File: src/rtl/jtdd2_subctl.sv
// Bus-ownership sequencer between the DD2 main CPU and the sub Z80: halts the sub via
// BUSRQ/BUSAK around shared-RAM accesses, and handles the main<->sub NMI/IRQ signalling.
module jtdd2_subctl #(
  parameter int TOUT = 4096,
  parameter bit AUTO = 1'b1
) (
  input  logic       clk,
  input  logic       rstn,
  input  logic       cen,
  input  logic       ctl_we,
  input  logic [7:0] ctl_din,
  output logic [7:0] status,
  input  logic       com_cs,
  output logic       main_wait,
  output logic       com_grant,
  output logic       mcu_halt,
  input  logic       mcu_ban,
  output logic       mcu_nmi_set,
  input  logic       mcu_irqmain,
  output logic       main_irq,
  input  logic       main_irq_ack
);

  localparam int              CW       = $clog2(TOUT + 1);
  localparam logic [CW-1:0]   TOUT_CNT = CW'(TOUT);

  typedef enum logic [1:0] {
    IDLE    = 2'd0,
    REQ     = 2'd1,
    GRANT   = 2'd2,
    RELEASE = 2'd3
  } state_t;

  state_t          state, state_nxt;
  logic [CW-1:0]   cnt, cnt_nxt, cnt_inc;
  logic            halt_reg;
  logic            tout_flag, tout_set, tout_clr;
  logic            req;
  logic            irq_prev, irq_rise;
  logic            unused_ctl;

  // Control bits 1 and 7:4 have no function in this block.
  assign unused_ctl = ^{ctl_din[7:4], ctl_din[1]};

  // Once a timeout has been flagged, only an explicit halt request can start the FSM.
  assign req       = halt_reg | (AUTO & com_cs & ~tout_flag);
  assign tout_clr  = ctl_we & ctl_din[3];
  assign irq_rise  = mcu_irqmain & ~irq_prev;

  assign main_wait = com_cs & ~com_grant & ~tout_flag;
  assign status    = {5'b0, tout_flag, main_irq, com_grant};

  // Saturating tick count; it stops at TOUT instead of wrapping.
  assign cnt_inc = (cen && cnt != TOUT_CNT) ? cnt + CW'(1) : cnt;

  // NOTE: every signal assigned in always_comb gets a default first, so no path leaves it
  // unassigned and no latch is inferred.
  always_comb begin
    state_nxt = state;
    cnt_nxt   = '0;
    tout_set  = 1'b0;
    case (state)
      IDLE: begin
        if (req) state_nxt = REQ;
      end
      REQ: begin
        cnt_nxt = cnt_inc;
        if (!mcu_ban) begin
          state_nxt = GRANT;
          cnt_nxt   = '0;
        end else if (cnt_inc == TOUT_CNT) begin
          tout_set  = 1'b1;
          state_nxt = RELEASE;
          cnt_nxt   = '0;
        end else if (!req) begin
          state_nxt = RELEASE;
          cnt_nxt   = '0;
        end
      end
      GRANT: begin
        // A BUSAK that goes away while we own the bus means ownership was lost: re-request.
        if (!req)        state_nxt = RELEASE;
        else if (mcu_ban) state_nxt = REQ;
      end
      RELEASE: begin
        if (mcu_ban) state_nxt = IDLE;
      end
      default: state_nxt = IDLE;
    endcase
  end

  // NOTE: sequential state uses non-blocking assignments only, so every register samples
  // the pre-edge values regardless of statement order.
  always_ff @(posedge clk or negedge rstn) begin
    if (!rstn) begin
      state     <= IDLE;
      cnt       <= '0;
      mcu_halt  <= 1'b1;
      com_grant <= 1'b0;
    end else begin
      state     <= state_nxt;
      cnt       <= cnt_nxt;
      // Outputs decoded from the next state so they change on the same edge as the state.
      mcu_halt  <= ~(state_nxt == REQ || state_nxt == GRANT);
      com_grant <= (state_nxt == GRANT);
    end
  end

  always_ff @(posedge clk or negedge rstn) begin
    if (!rstn) begin
      halt_reg    <= 1'b0;
      tout_flag   <= 1'b0;
      mcu_nmi_set <= 1'b0;
    end else begin
      if (ctl_we) halt_reg <= ctl_din[0];
      tout_flag   <= tout_set | (tout_flag & ~tout_clr);
      mcu_nmi_set <= ctl_we & ctl_din[2];
    end
  end

  // Sub-to-main interrupt: edge-detected set has priority over the acknowledge.
  always_ff @(posedge clk or negedge rstn) begin
    if (!rstn) begin
      irq_prev <= 1'b0;
      main_irq <= 1'b0;
    end else begin
      irq_prev <= mcu_irqmain;
      main_irq <= irq_rise | (main_irq & ~main_irq_ack);
    end
  end

endmodule

File: config.mk
export PLATFORM = ihp-sg13g2
export DESIGN_NAME = jtdd2_subctl
export DESIGN_NICKNAME = d
export VERILOG_FILES = /design/src/rtl/jtdd2_subctl.sv
export SDC_FILE = /design/constraint.sdc
export NUM_CORES = 1
export LEC_CHECK = 0
export ABC_AREA = 1
export BUFFER_PORTS_ARGS = -buffer_cell sg13g2_buf_2
export CAP_MARGIN = 15
export CORE_UTILIZATION = 35
export DETAILED_ROUTE_END_ITERATION = 6
export PLACE_DENSITY_LB_ADDON = 0.1
export RECOVER_POWER = 100
export SYNTH_ARGS = -nofsm -noshare
export SYNTH_HDL_FRONTEND = slang
export SYNTH_SLANG_ARGS = --single-unit
File: constraint.sdc
create_clock -name clk -period 1.7 [get_ports clk]
set_input_delay 0.17 -clock clk [delete_from_list [all_inputs] [get_ports clk]]
set_output_delay 0.17 -clock clk [all_outputs]
set_load 0.005 [all_outputs]
==> Word level (Yosys, flattened, before mapping) <==
Index checks and enable logic that the tools add are counted.
{ "totals": {"reg_bits": 22, "input_bits": 16, "output_inout_bits": 13, "word_cells": 53} }
{ "classes": {"addsub": 1, "eq_ne": 7, "mux": 16, "bitwise_logic": 17, "reduce_logical": 3} }
{ "ops": {"columns": ["op", "count"], "rows": [
  ["$mux W13", 5],
  ["$mux W2", 7],
  ["$add A13 B1 Y13 const B", 1],
  ["$eq A13 B13 Y1 const B", 1],
  ["$ne A13 B13 Y1 const B", 1],
  ["$and A1 B1 Y1", 8],
  ["$pmux W2 S4", 1],
  ["$eq A2 B2 Y1 const B", 3],
  ["$not A1 Y1", 6],
  ["$eq A2 B1 Y1 const B", 2],
  ["$mux W1", 3],
  ["$or A1 B1 Y1", 3],
  ["$logic_not A2 Y1", 1],
  ["$logic_and A1 B1 Y1", 1],
  ["$logic_or A1 B1 Y1", 1]
]} }

==> Depth between registers and ports, before layout <==
Gate-level depths: netlist of the first run.
{ "logic_depth": {"ltp_word": 10, "mapped_depth": 22, "mapped_depth_nobuf": 22} }

==> Least setup slack after synthesis of the first run <==
OpenSTA, ideal clock, no wires.
{ "synth_path": {"path_kind": "flip-flop to flip-flop", "from": "register cnt[2]", "to": "register mcu_halt", "setup_time_ps": 119, "arrival_ps": 1529, "required_ps": 1581, "setup_slack_ps": 51, "path_stages_with_launch": 19, "path_buffers": 0, "synth_period_minus_slack_ps": 1649, "path_cell_list": "dfrbpq_1 -> nor2_2 -> nand2_1 -> nor2b_1 -> nand2_2 -> nand4_1 -> nor3_2 -> nand3_1 -> nor2b_2 -> nand3_1 -> nand2_1 -> nor2b_1 -> nand2_1 -> nor2b_2 -> nand3_1 -> nand2_1 -> nand2_1 -> nand2_1 -> nand2_1"} }
{ "synth_between": {"elab_chain_cells": 10, "elab_cells_between_ends": 12, "classes_between": "add/sub: 1; eq/ne: 4; mux: 4; bitwise: 1; reduce/logical: 2"} }
{ "synth_rtl": {"columns": ["element", "line", "rtl"], "rows": [
  ["start: declaration", "35", "logic [CW-1:0] cnt, cnt_nxt, cnt_inc;"],
  ["start signal: assignment", "102", "cnt <= cnt_nxt;"],
  ["branches (longest 2 deep; another with $add A13 B1 Y13)", null, null],
  ["$mux W13 (*)", "54", "assign cnt_inc = (cen && cnt != TOUT_CNT) ? cnt + CW'(1) : cnt;"],
  ["$eq A13 B13 Y1 (*)", "71", "end else if (cnt_inc == TOUT_CNT) begin"],
  ["$mux W2 (*)", "71", null],
  ["$mux W2 (*)", "68", "if (!mcu_ban) begin"],
  ["$pmux W2 S4 (*)", "62", "case (state)"],
  ["$eq A2 B1 Y1 / $eq A2 B2 Y1 (equally long branches)", "104", "mcu_halt <= ~(state_nxt == REQ || state_nxt == GRANT);"],
  ["$logic_or A1 B1 Y1 (*)", "104", null],
  ["$not A1 Y1 (*)", "104", null],
  ["end signal: assignment", "104", null],
  ["end: declaration", "16", "output logic mcu_halt,"]
]} }
Mark *: on every way between the ends.
A chain may end at the register's enable or synchronous reset.

==> Worst setup path after layout of the first run <==
{ "layout_path": {"from": "register cnt[6]", "to": "register mcu_halt"} }
Same word-level chain as after synthesis.

==> results of run 1 <==
-- final cells by class --
cell class              instances  area [um2]
clock buffers                   5       72.58
flip-flops and latches         22        1089
tie cells                       5       36.29
fillers                       386        3161
inverters                      21       116.1
clock inverters                 2       10.89
multi-input cells              99       919.9
repair buffers                 63       473.6
-- power by group --
group	internal, W	switching (W)
Combinational	0.0000813	0.000123
Sequential	0.000774	0.0000201
Clock	0.000112	0.000121
Total	0.000967	0.000264
-- through the flow --
step	setup TNS, ns	hold WS (ns)
6_report	-0.4108	0.06973
5_1_grt	-1.290	0.05974
4_1_cts	-0.3306	0.06150
3_5_place_dp	-0.3385	0.2712
3_3_place_gp	-0.2044	0.2697
2_1_floorplan	0	0.2022
-- critical path: stages (launching register included) --
cell	delay, ns
dfrbpq_1	0.19
nor2_2	0.04
nor2b_2	0.08
nand2_2	0.04
nand4_1	0.17
nor3_2	0.17
nand3_1	0.14
nor2b_2	0.07
nand3_1	0.10
buf_2	0.11
nor3_2	0.12
xnor2_1	0.13
nand3_1	0.14
nand2_2	0.06
nand2_2	0.07
nand2_2	0.04
nand2_1	0.05
-- routing by layer --
layer | global-route usage (%) | up-vias | wire length, um
Metal1 | - | 603 | -
Metal2 | 10.79 | 440 | 2161
Metal3 | 7.137 | 7 | 1621
Metal4 | 0 | 0 | 22
Metal5 | 0 | - | 0
-- repair_timing --
action                     in CTS  in global routing
pin swaps                       2                 13
hold endpoints to repair        0                  0
setup buffers                   5                  7
resized for setup               6                 16
setup endpoints to repair       4                  6
-- how the worst min path moves through the flow --
stage                          end  slack (ns)  cells past startpoint
final                     irq_prev        0.07                      1
after global routing      irq_prev        0.06                      1
after detailed placement  irq_prev        0.27                      1
after CTS                 irq_prev        0.06                      1
after floorplan           irq_prev        0.20                      0
after global placement    irq_prev        0.27                      1
-- kinds of logic (layout without fill, tap and decap cells) --
family,Yosys count,count (layout),synth area share [%]
AND/OR/NAND/NOR,83,83,31.75
buffers and inverters,30,91,8.404
flip-flops,22,22,50.43
AO/OA/AOI/OAI,9,9,4.328
XOR/XNOR,7,7,4.754
other,1,5,0.3396
-- layout by cell type (no fill, tap or decap), drive strengths merged --
cell type / instances
buf: 68
nand2: 39
inv: 23
dfrbpq: 22
nor2: 21
nand3: 7
nor2b: 7
xnor2: 5
o21ai: 5
tielo: 5
nor3: 4
nand4: 3
xor2: 2
nand2b: 2
a21oi: 1
a22oi: 1
a21o: 1
a221oi: 1
==> out/results.tsv, run 1 <==
stage	metric	value	unit
status	status	finished, violations left	
status	violations	negative setup slack	
die	initial_core_util	36.36	%
pwr	total_power	0.001231	W
synth	yosysWarnings	1	
sta	period_needed	1.828	ns
setup_path	crit_arrival	1.91	ns
setup_path	cp.required	1.78	ns
layout	final_util	46.23	%
place	dp.cells	201	
pwr	vdd_drop_max	3.058	mV
pwr	leakage	203.8	nW
sta	worstMarginPinSlew	0.2488	ns
synth	synth_top_area_share	50.43	%
sta	max_slew_margin	90.08	%
place	post-place-ws	-0.1212	ns
routing	viasPerCell	4.839	
clocking	htreeDepth	2	
clocking	cts_root_buf	buf_4	
routing	wl_per_cell	17.53	um
die	io_pins	29	
place	placement.io_buffers	18	
die	rows	20	
layout	area_delta_synth_final	27.16	%
clocking	clkTransAtPathRegs	0.05	ns
clocking	cts_tree	built	
sta	finClkSkew	0.003888	ns
setup_path	r2r_setup_slack	-0.13	ns
routing	vias	1050	
synth	ys_ff_latch	22	
global_routing	grt_max_degree	9	
layout	diodes	0	
layout	final_net_count	233	
synth	yosysSeqAreaShare	50.43	%
sta	fmax	546.9	MHz
synth	syn_inst	152	
synth	synthesis.area	2137	um2
place	gp_congestion	0.4949	
setup_path	endpoint	mcu_halt	
synth	synth_commonest_cells	nand2_1, dfrbpq_1, inv_1	
routing	drt_wl_total	3805	um
die	taps	0	
synth	ys_types	22	
sta	hold_viol	0	
global_routing	grt_pass1_wl	6127	um
setup_path	cp-end-kind	flip-flop	
pwr	power_per_cell_area	453.0	nW/um2
clocking	cts-buffers-inserted	5	
clocking	clk_path_buf_depth	2	
setup_path	critPathKind	reg -> reg	
layout	reg_top3	cnt x13, state x2	
clocking	clkSinkCount	22	
sta	grt_setup_unrepaired	true	
min_path	hold_class	in -> reg	
place	hpwl	2976	um
layout	largest_register_ffs	13	
sta	drv_fanout	0	
sta	fin_ws	-0.1284	ns
clocking	clock_latency	0.19	ns
die	die_w	113.1	um
layout	fin_area	2718	um2
flow_run	maxCapViolations	0	
global_routing	grt_pass1_vias	1108	
synth	yosysTopAreaCell	dfrbpq_1	
layout	drive_above_1_share	18.43	%
global_routing	overflow	0	
synth	synth_most_common_cell	nand2_1	
sta	fin_crit_sh	107.6	%
setup_path	startpoint	cnt[6]	
synth	synthFlopType	dfrbpq_1	
setup_path	ff2ff_path_depth	16	
global_routing	antenna_found_initial	0	
layout	final-instance-count-excl-fill	217	
setup_path	r2r-start	cnt[6]	
setup_path	path_max_fanout	3	
die	core-area	5879	um2
setup_path	timing.rr.end	mcu_halt	
routing	drtPass1Iterations	4	
layout	top_register	cnt	
sta	setup_violations	5	
clocking	hold_buffers	0	
sta	report.final.slew_viol_count	0	
place	placed_cell_area	2526	um2
synth	synth.avg_cell_area	14.06	um2
routing	ant_nets	0	
setup_path	critPathLaunchType	flip-flop	
routing	first_iter_violations	40	
routing	drcViolationCount	0	
min_path	hold_start	mcu_irqmain	
die	dieArea	12800	um2
synth	synthTopCellsByArea	dfrbpq_1, nand2_1, nor2_1	
die	die_h	113.1	um
global_routing	grt.total_usage	4.375	%
No activity file was read; power rests on OpenSTA's default activity.
==> inputs of run 2 (changes only) <==
--- a/config.mk
+++ b/config.mk
@@ -5,7 +5,6 @@
 export SDC_FILE = /design/constraint.sdc
 export NUM_CORES = 1
 export LEC_CHECK = 0
-export ABC_AREA = 1
 export BUFFER_PORTS_ARGS = -buffer_cell sg13g2_buf_2
 export CAP_MARGIN = 15
 export CORE_UTILIZATION = 35
==> out/results.tsv, run 2 <==
stage	metric	value	unit	change
status	status	finished, final reports clean		was finished, violations left
clocking	clock_latency	0.18	ns	was 0.19 ns
layout	drive_above_1_share	8.054	%	was 18.43%
pwr	power.share.combinational	13.1	%	was 16.6%
sta	grt_setup_unrepaired	false		was true
synth	synth_most_common_cell	dfrbpq_1		was nand2_1
setup_path	cp-end-kind	flip-flop		unchanged
pwr	p_clk_share	19.1	%	was 18.9%
global_routing	grt.total_usage	3.880	%	was 4.375%
setup_path	slowest_delay	0.27	ns	was 0.19 ns
layout	multi_input_area	831.0	um2	was 919.9 um2
synth	ys_types	25		was 22
synth	yosysSeqAreaShare	53.04	%	was 50.43%
layout	fin_area	2244	um2	was 2718 um2
setup_path	path_max_fanout	8		was 3
layout	area_delta_synth_final	10.45	%	was 27.16%
routing	first_iter_violations	69		was 40
die	initial_core_util	37.31	%	was 36.36%
clocking	clkSinkCount	22		unchanged
sta	setup_tns	0	ns	was -0.4108 ns
synth	synth.avg_cell_area	16.26	um2	was 14.06 um2
place	gp_congestion	0.4720		was 0.4949
setup_path	crit_arrival	1.30	ns	was 1.91 ns
setup_path	r2r_setup_slack	0.48	ns	was -0.13 ns
sta	fin_crit_sh	72.05	%	was 107.6%
routing	drcViolationCount	0		unchanged
place	dp.cells	142		was 201
sta	finClkSkew	0.004457	ns	was 0.003888 ns
layout	fillers	346		was 386
sta	period_needed	1.225	ns	was 1.828 ns
clocking	hold_buffers	0		unchanged
routing	wl_per_cell	21.70	um	was 17.53 um
clocking	cts-buffers-inserted	5		unchanged
min_path	min_path_cells	1		unchanged
die	taps	0		unchanged
synth	synthesis.area	2032	um2	was 2137 um2
clocking	cts_setup_buffers	0		was 5
routing	drtPass1Iterations	4		unchanged
sta	setup_violations	0		was 5
layout	layout_common_cells	dfrbpq_1, nor2_1, buf_1, nand2_1, inv_1		was buf_1, nand2_1, inv_1, dfrbpq_1, nor2_1
synth	synthTopCellsByArea	dfrbpq_1, nor2_1, xnor2_1		was dfrbpq_1, nand2_1, nor2_1
clocking	cts_tree	built		unchanged
place	placed_cell_area	2188	um2	was 2526 um2
setup_path	ff2ff_path_depth	4		was 16
synth	synth_commonest_cells	dfrbpq_1, nor2_1, nand2_1		was nand2_1, dfrbpq_1, inv_1
pwr	power_per_cell_area	524.1	nW/um2	was 453.0 nW/um2
place	hpwl	2492	um	was 2976 um
min_path	hold_end	irq_prev		unchanged
clocking	post_cts_resized	0		was 6
die	die_w	111.2	um	was 113.1 um
synth	syn_inst	125		was 152
setup_path	r2r-start	cnt[0]		was cnt[6]
layout	reg_top3	cnt x13, state x2		unchanged
setup_path	worstPathCellList	nand4_1 -> nor3_1 -> a22oi_1 -> a21o_1		was nor2_2 -> nor2b_2 -> nand2_2 -> nand4_1 -> nor3_2 -> nand3_1 -> nor2b_2 -> nand3_1 -> buf_2 -> nor3_2 -> xnor2_1 -> nand3_1 -> nand2_2 -> nand2_2 -> nand2_2 -> nand2_1
die	die_h	111.2	um	was 113.1 um
synth	ys_ff_latch	22		unchanged
layout	final_net_count	165		was 233
synth	yosysWarnings	1		unchanged
setup_path	crit_buf_inv	0		was 1
setup_path	startpoint	cnt[0]		was cnt[6]
clocking	clk_path_buf_depth	2		unchanged
routing	ant_nets	0		unchanged
global_routing	grt_pass1_vias	882		was 1108
sta	drv_fanout	0		unchanged
die	dieArea	12360	um2	was 12800 um2
layout	top_register	cnt		unchanged
pwr	p_sw_share	19.11	%	was 21.43%
min_path	hold_start	mcu_irqmain		unchanged
setup_path	crit_family	simple AND/OR/NAND/NOR gates		unchanged
clocking	cts_root_buf	buf_4		unchanged
sta	worstMarginPinSlew	0.2597	ns	was 0.2488 ns
sta	hold_viol	0		unchanged
pwr	leakage	206.6	nW	was 203.8 nW
layout	seqCellArea	1078	um2	was 1089 um2
global_routing	overflow	0		unchanged
sta	fmax	816.4	MHz	was 546.9 MHz
pwr	seq_power_share	67.7	%	was 64.5%
global_routing	antenna_found_initial	0		unchanged
layout	diodes	0		unchanged
routing	drt_wl_total	3234	um	was 3805 um
setup_path	timing.rr.end	mcu_halt		unchanged
layout	final-instance-count-excl-fill	149		was 217
sta	report.final.slew_viol_count	0		unchanged
min_path	hold_class	in -> reg		unchanged
global_routing	grt_pass1_wl	5320	um	was 6127 um
routing	vias	859		was 1050
sta	max_slew_margin	89.64	%	was 90.08%
pwr	p_int	0.0009514	W	was 0.0009672 W
layout	largest_register_ffs	13		unchanged
flow_run	maxCapViolations	0		unchanged
setup_path	critPathKind	reg -> reg		unchanged
die	rows	19		was 20
pwr	switchingPower	0.0002248	W	was 0.0002639 W
clocking	htreeDepth	2		unchanged
synth	synthFlopType	dfrbpq_1		unchanged
synth	synth_top_area_share	53.04	%	was 50.43%
global_routing	grt_max_degree	9		unchanged
place	placement.io_buffers	18		unchanged
die	core-area	5447	um2	was 5879 um2
clocking	clkTransAtPathRegs	0.05	ns	about the same
layout	final_util	41.21	%	was 46.23%
die	io_pins	29		unchanged
setup_path	cp.required	1.77	ns	was 1.78 ns
pwr	vdd_drop_max	4.213	mV	was 3.058 mV
layout	final_common_cell	dfrbpq_1		was buf_1
synth	yosysTopAreaCell	dfrbpq_1		unchanged
setup_path	critPathLaunchType	flip-flop		unchanged
setup_path	cp_slowest_cell	nand4_1		was dfrbpq_1
routing	viasPerCell	5.765		was 4.839
run 2: changes by cell type in the layout (fill, tap and decap cells not counted), moves of 6 or more:
cell,previous run,this run
nand2_1,34,10
nor4_1,0,6
nor2_2,8,0
inv_1,22,10
buf_1,54,15
dfrbpq_1,16,22
dfrbpq_2,6,0
run 2: kinds of logic (layout without fill, tap and decap cells):
| group | after synthesis | after routing | synth area share, % |
|---|---|---|---|
| compound gates | 14 | 14 | 6.782 |
| xor+xnor | 11 | 11 | 7.857 |
| buf+inv | 17 | 37 | 5.357 |
| flops | 22 | 22 | 53.04 |
| mux | 1 | 1 | 0.8929 |
| other cells | 1 | 5 | 0.3572 |
| simple gates | 59 | 59 | 25.72 |
run 2: cell type report:
type                    instances  area share [%]
clock buffers                   5           3.234
clock inverters                 2          0.4850
inverters                       8           1.940
multi-input cells              85           37.03
flip-flops and latches         22           48.02
tie cells                       5           1.617
repair buffers                 22           7.680
run 2: per-layer routing:
layer / GRT usage (%) / wire length (um) / vias up
Metal5: 0 / 0 / -
Metal4: 0 / 44 / 0
Metal3: 6.137 / 1424 / 5
Metal2: 9.841 / 1765 / 381
Metal1: - / - / 473
run 2: through the flow:
step	worst slack, ns	total power (W)	hold WS [ns]
after floorplan	0.7107	0.0009017	0.2022
after global placement	0.5383	0.0009674	0.2655
after detailed placement	0.5386	0.0009687	0.2603
after CTS	0.5266	0.001199	0.07737
after global routing	0.3108	0.001233	0.08042
final	0.4751	0.001176	0.08326
run 2: worst register-to-register path, stage by stage, from the launching register on:
cell and delay [ns]:
dfrbpq_1 0.26, nand4_1 0.27, nor3_1 0.25, a22oi_1 0.18
a21o_1 0.15
run 2: worst max-delay path by stage:
stage	end	slack, ns	depth (start not counted)
after floorplan	mcu_halt	0.71	4
after global placement	mcu_halt	0.54	4
after detailed placement	mcu_halt	0.54	4
after CTS	mcu_halt	0.53	4
after global routing	mcu_halt	0.31	4
final	mcu_halt	0.48	4
run 2: power by group through the flow:
stage | logic, W | clock network, W | registers, W
6_report | 0.000155 | 0.000225 | 0.000797
4_1_cts | 0.000166 | 0.000236 | 0.000797
3_3_place_gp | 0.000161 | 0 | 0.000806
3_5_place_dp | 0.000162 | 0 | 0.000806
5_1_grt | 0.000176 | 0.000256 | 0.000801
2_1_floorplan | 0.000102 | 0 | 0.000800
==> inputs of run 3 (changes only) <==
==> constraint.sdc (replaced) <==
create_clock -name clk -period 1.15 [get_ports clk]
set_input_delay 0.115 -clock clk [delete_from_list [all_inputs] [get_ports clk]]
set_output_delay 0.115 -clock clk [all_outputs]
set_load 0.005 [all_outputs]
==> out/results.tsv, run 3 (same netlist as run 2, synthesis figures left out) <==
stage	metric	value	unit	change
global_routing	grt_pass1_wl	5407	um	was 5320 um
sta	hold_viol	0		unchanged
min_path	hold_class	in -> reg		unchanged
global_routing	grt_max_degree	9		unchanged
layout	final_common_cell	dfrbpq_1		unchanged
die	die_h	111.2	um	unchanged
global_routing	grt.total_usage	3.972	%	was 3.880%
die	io_pins	29		unchanged
clocking	cts_tree	built		unchanged
layout	layout_common_cells	dfrbpq_1, buf_1, nor2_1, nand2_1, inv_1		was dfrbpq_1, nor2_1, buf_1, nand2_1, inv_1
clocking	post_cts_resized	0		unchanged
clocking	cts_root_buf	buf_4		unchanged
sta	fmax	982.1	MHz	was 816.4 MHz
global_routing	grt_pass1_vias	918		was 882
routing	wl_per_cell	20.85	um	was 21.70 um
layout	diodes	0		unchanged
sta	setup_tns	0	ns	unchanged
die	rows	19		unchanged
layout	largest_register_ffs	13		unchanged
flow_run	maxCapViolations	0		unchanged
routing	drcViolationCount	0		unchanged
setup_path	cp-end-kind	flip-flop		unchanged
place	gp_congestion	0.4718		was 0.4720
routing	drtPass1Iterations	4		unchanged
place	placement.io_buffers	18		unchanged
clocking	clkTransAtPathRegs	0.04	ns	was 0.05 ns
sta	drv_fanout	0		unchanged
setup_path	critPathLaunchType	flip-flop		unchanged
clocking	hold_buffers	0		unchanged
routing	ant_nets	0		unchanged
pwr	power_per_cell_area	756.3	nW/um2	was 524.1 nW/um2
pwr	vdd_drop_max	4.586	mV	was 4.213 mV
clocking	cts_setup_buffers	0		unchanged
sta	grt_setup_unrepaired	false		unchanged
layout	fillers	351		was 346
layout	final_net_count	172		was 165
die	dieArea	12360	um2	unchanged
pwr	leakage	199.9	nW	was 206.6 nW
sta	setup_violations	0		unchanged
setup_path	cp.required	1.22	ns	was 1.77 ns
place	dp.cells	148		was 142
status	status	finished, final reports clean		unchanged
setup_path	critPathKind	reg -> reg		unchanged
clocking	cts-buffers-inserted	5		unchanged
routing	vias	878		was 859
sta	period_needed	1.018	ns	was 1.225 ns
clocking	clkSinkCount	22		unchanged
sta	report.final.slew_viol_count	0		unchanged
sta	worstMarginPinSlew	0.2693	ns	was 0.2597 ns
die	core-area	5447	um2	unchanged
setup_path	path_max_fanout	4		was 8
sta	fin_crit_sh	88.54	%	was 72.05%
die	initial_core_util	37.31	%	unchanged
sta	hold_slack	0.02363	ns	was 0.08326 ns
clocking	htreeDepth	2		unchanged
sta	finClkSkew	0.003839	ns	was 0.004457 ns
global_routing	antenna_found_initial	0		unchanged
routing	viasPerCell	5.628		was 5.765
layout	top_register	cnt		unchanged
clocking	clock_latency	0.19	ns	was 0.18 ns
die	die_w	111.2	um	unchanged
layout	area_delta_synth_final	14.02	%	was 10.45%
sta	max_slew_margin	89.26	%	was 89.64%
place	hpwl	2576	um	was 2492 um
layout	final-instance-count-excl-fill	156		was 149
routing	first_iter_violations	45		was 69
die	taps	0		unchanged
setup_path	crit_arrival	1.09	ns	was 1.30 ns
clocking	clk_path_buf_depth	2		unchanged
layout	drive_above_1_share	9.615	%	was 8.054%
layout	reg_top3	cnt x13, state x2		unchanged
global_routing	overflow	0		unchanged
routing	drt_wl_total	3253	um	was 3234 um
## run 3: changes by cell type in the layout (fill, tap and decap cells not counted), sizes merged
cell,previous run,this run
buf,27,34
## run 3: power breakdown
group          internal [W]  total, W  switching (W)
sequential          0.00113   0.00117      0.0000329
clock              0.000165  0.000332       0.000167
combinational      0.000120  0.000254       0.000135
## run 3: final timing paths
check                       startpoint  endpoint  slack (ns)  depth (start not counted)
setup / recovery                cnt[7]  mcu_halt        0.13                          4
hold / removal             mcu_irqmain  irq_prev        0.02                          1
setup reg to reg                cnt[7]  mcu_halt        0.13                          4
hold reg to reg               irq_prev  main_irq        0.27                          1
max in group asynchronous         rstn    cnt[3]        0.60                          2
min in group asynchronous         rstn    cnt[9]        0.26                          1
## run 3: through the flow
stage	setup WS [ns]	area (um2)	power (W)	utilization [%]
finish	0.1318	2317	0.001752	42.54
global route	0.02988	2317	0.001840	42.54
CTS	0.1084	2322	0.001787	42.64
detailed placement	0.1334	2239	0.001451	41.11
global placement	0.1192	2239	0.001442	41.11
floorplan	0.1607	2061	0.001333	-
## run 3: routing by layer
layer | part of all wire [%] | global-route usage, % | up-vias | routed length (um)
Metal1 | - | - | 487 | -
Metal3 | 46 | 6.634 | 4 | 1493
Metal5 | 0 | 0 | - | 0
Metal2 | 54 | 9.607 | 387 | 1749
Metal4 | 0.31 | 0 | 0 | 10
## run 3: final cells by class
type                    count  area, um2  area share [%]
repair buffers             29      237.7           10.26
flip-flops and latches     22       1078           46.52
clock inverters             2      10.89          0.4699
clock buffers               5      72.58           3.132
inverters                   8      43.55           1.879
tie cells                   5      36.29           1.566
multi-input cells          85      838.3           36.18
## run 3: critical path: stages, from the launching register on
cell and delay (ns):
dfrbpq_1 0.21, nor4_1 0.28, and2_1 0.16, a22oi_1 0.11
a21o_1 0.15
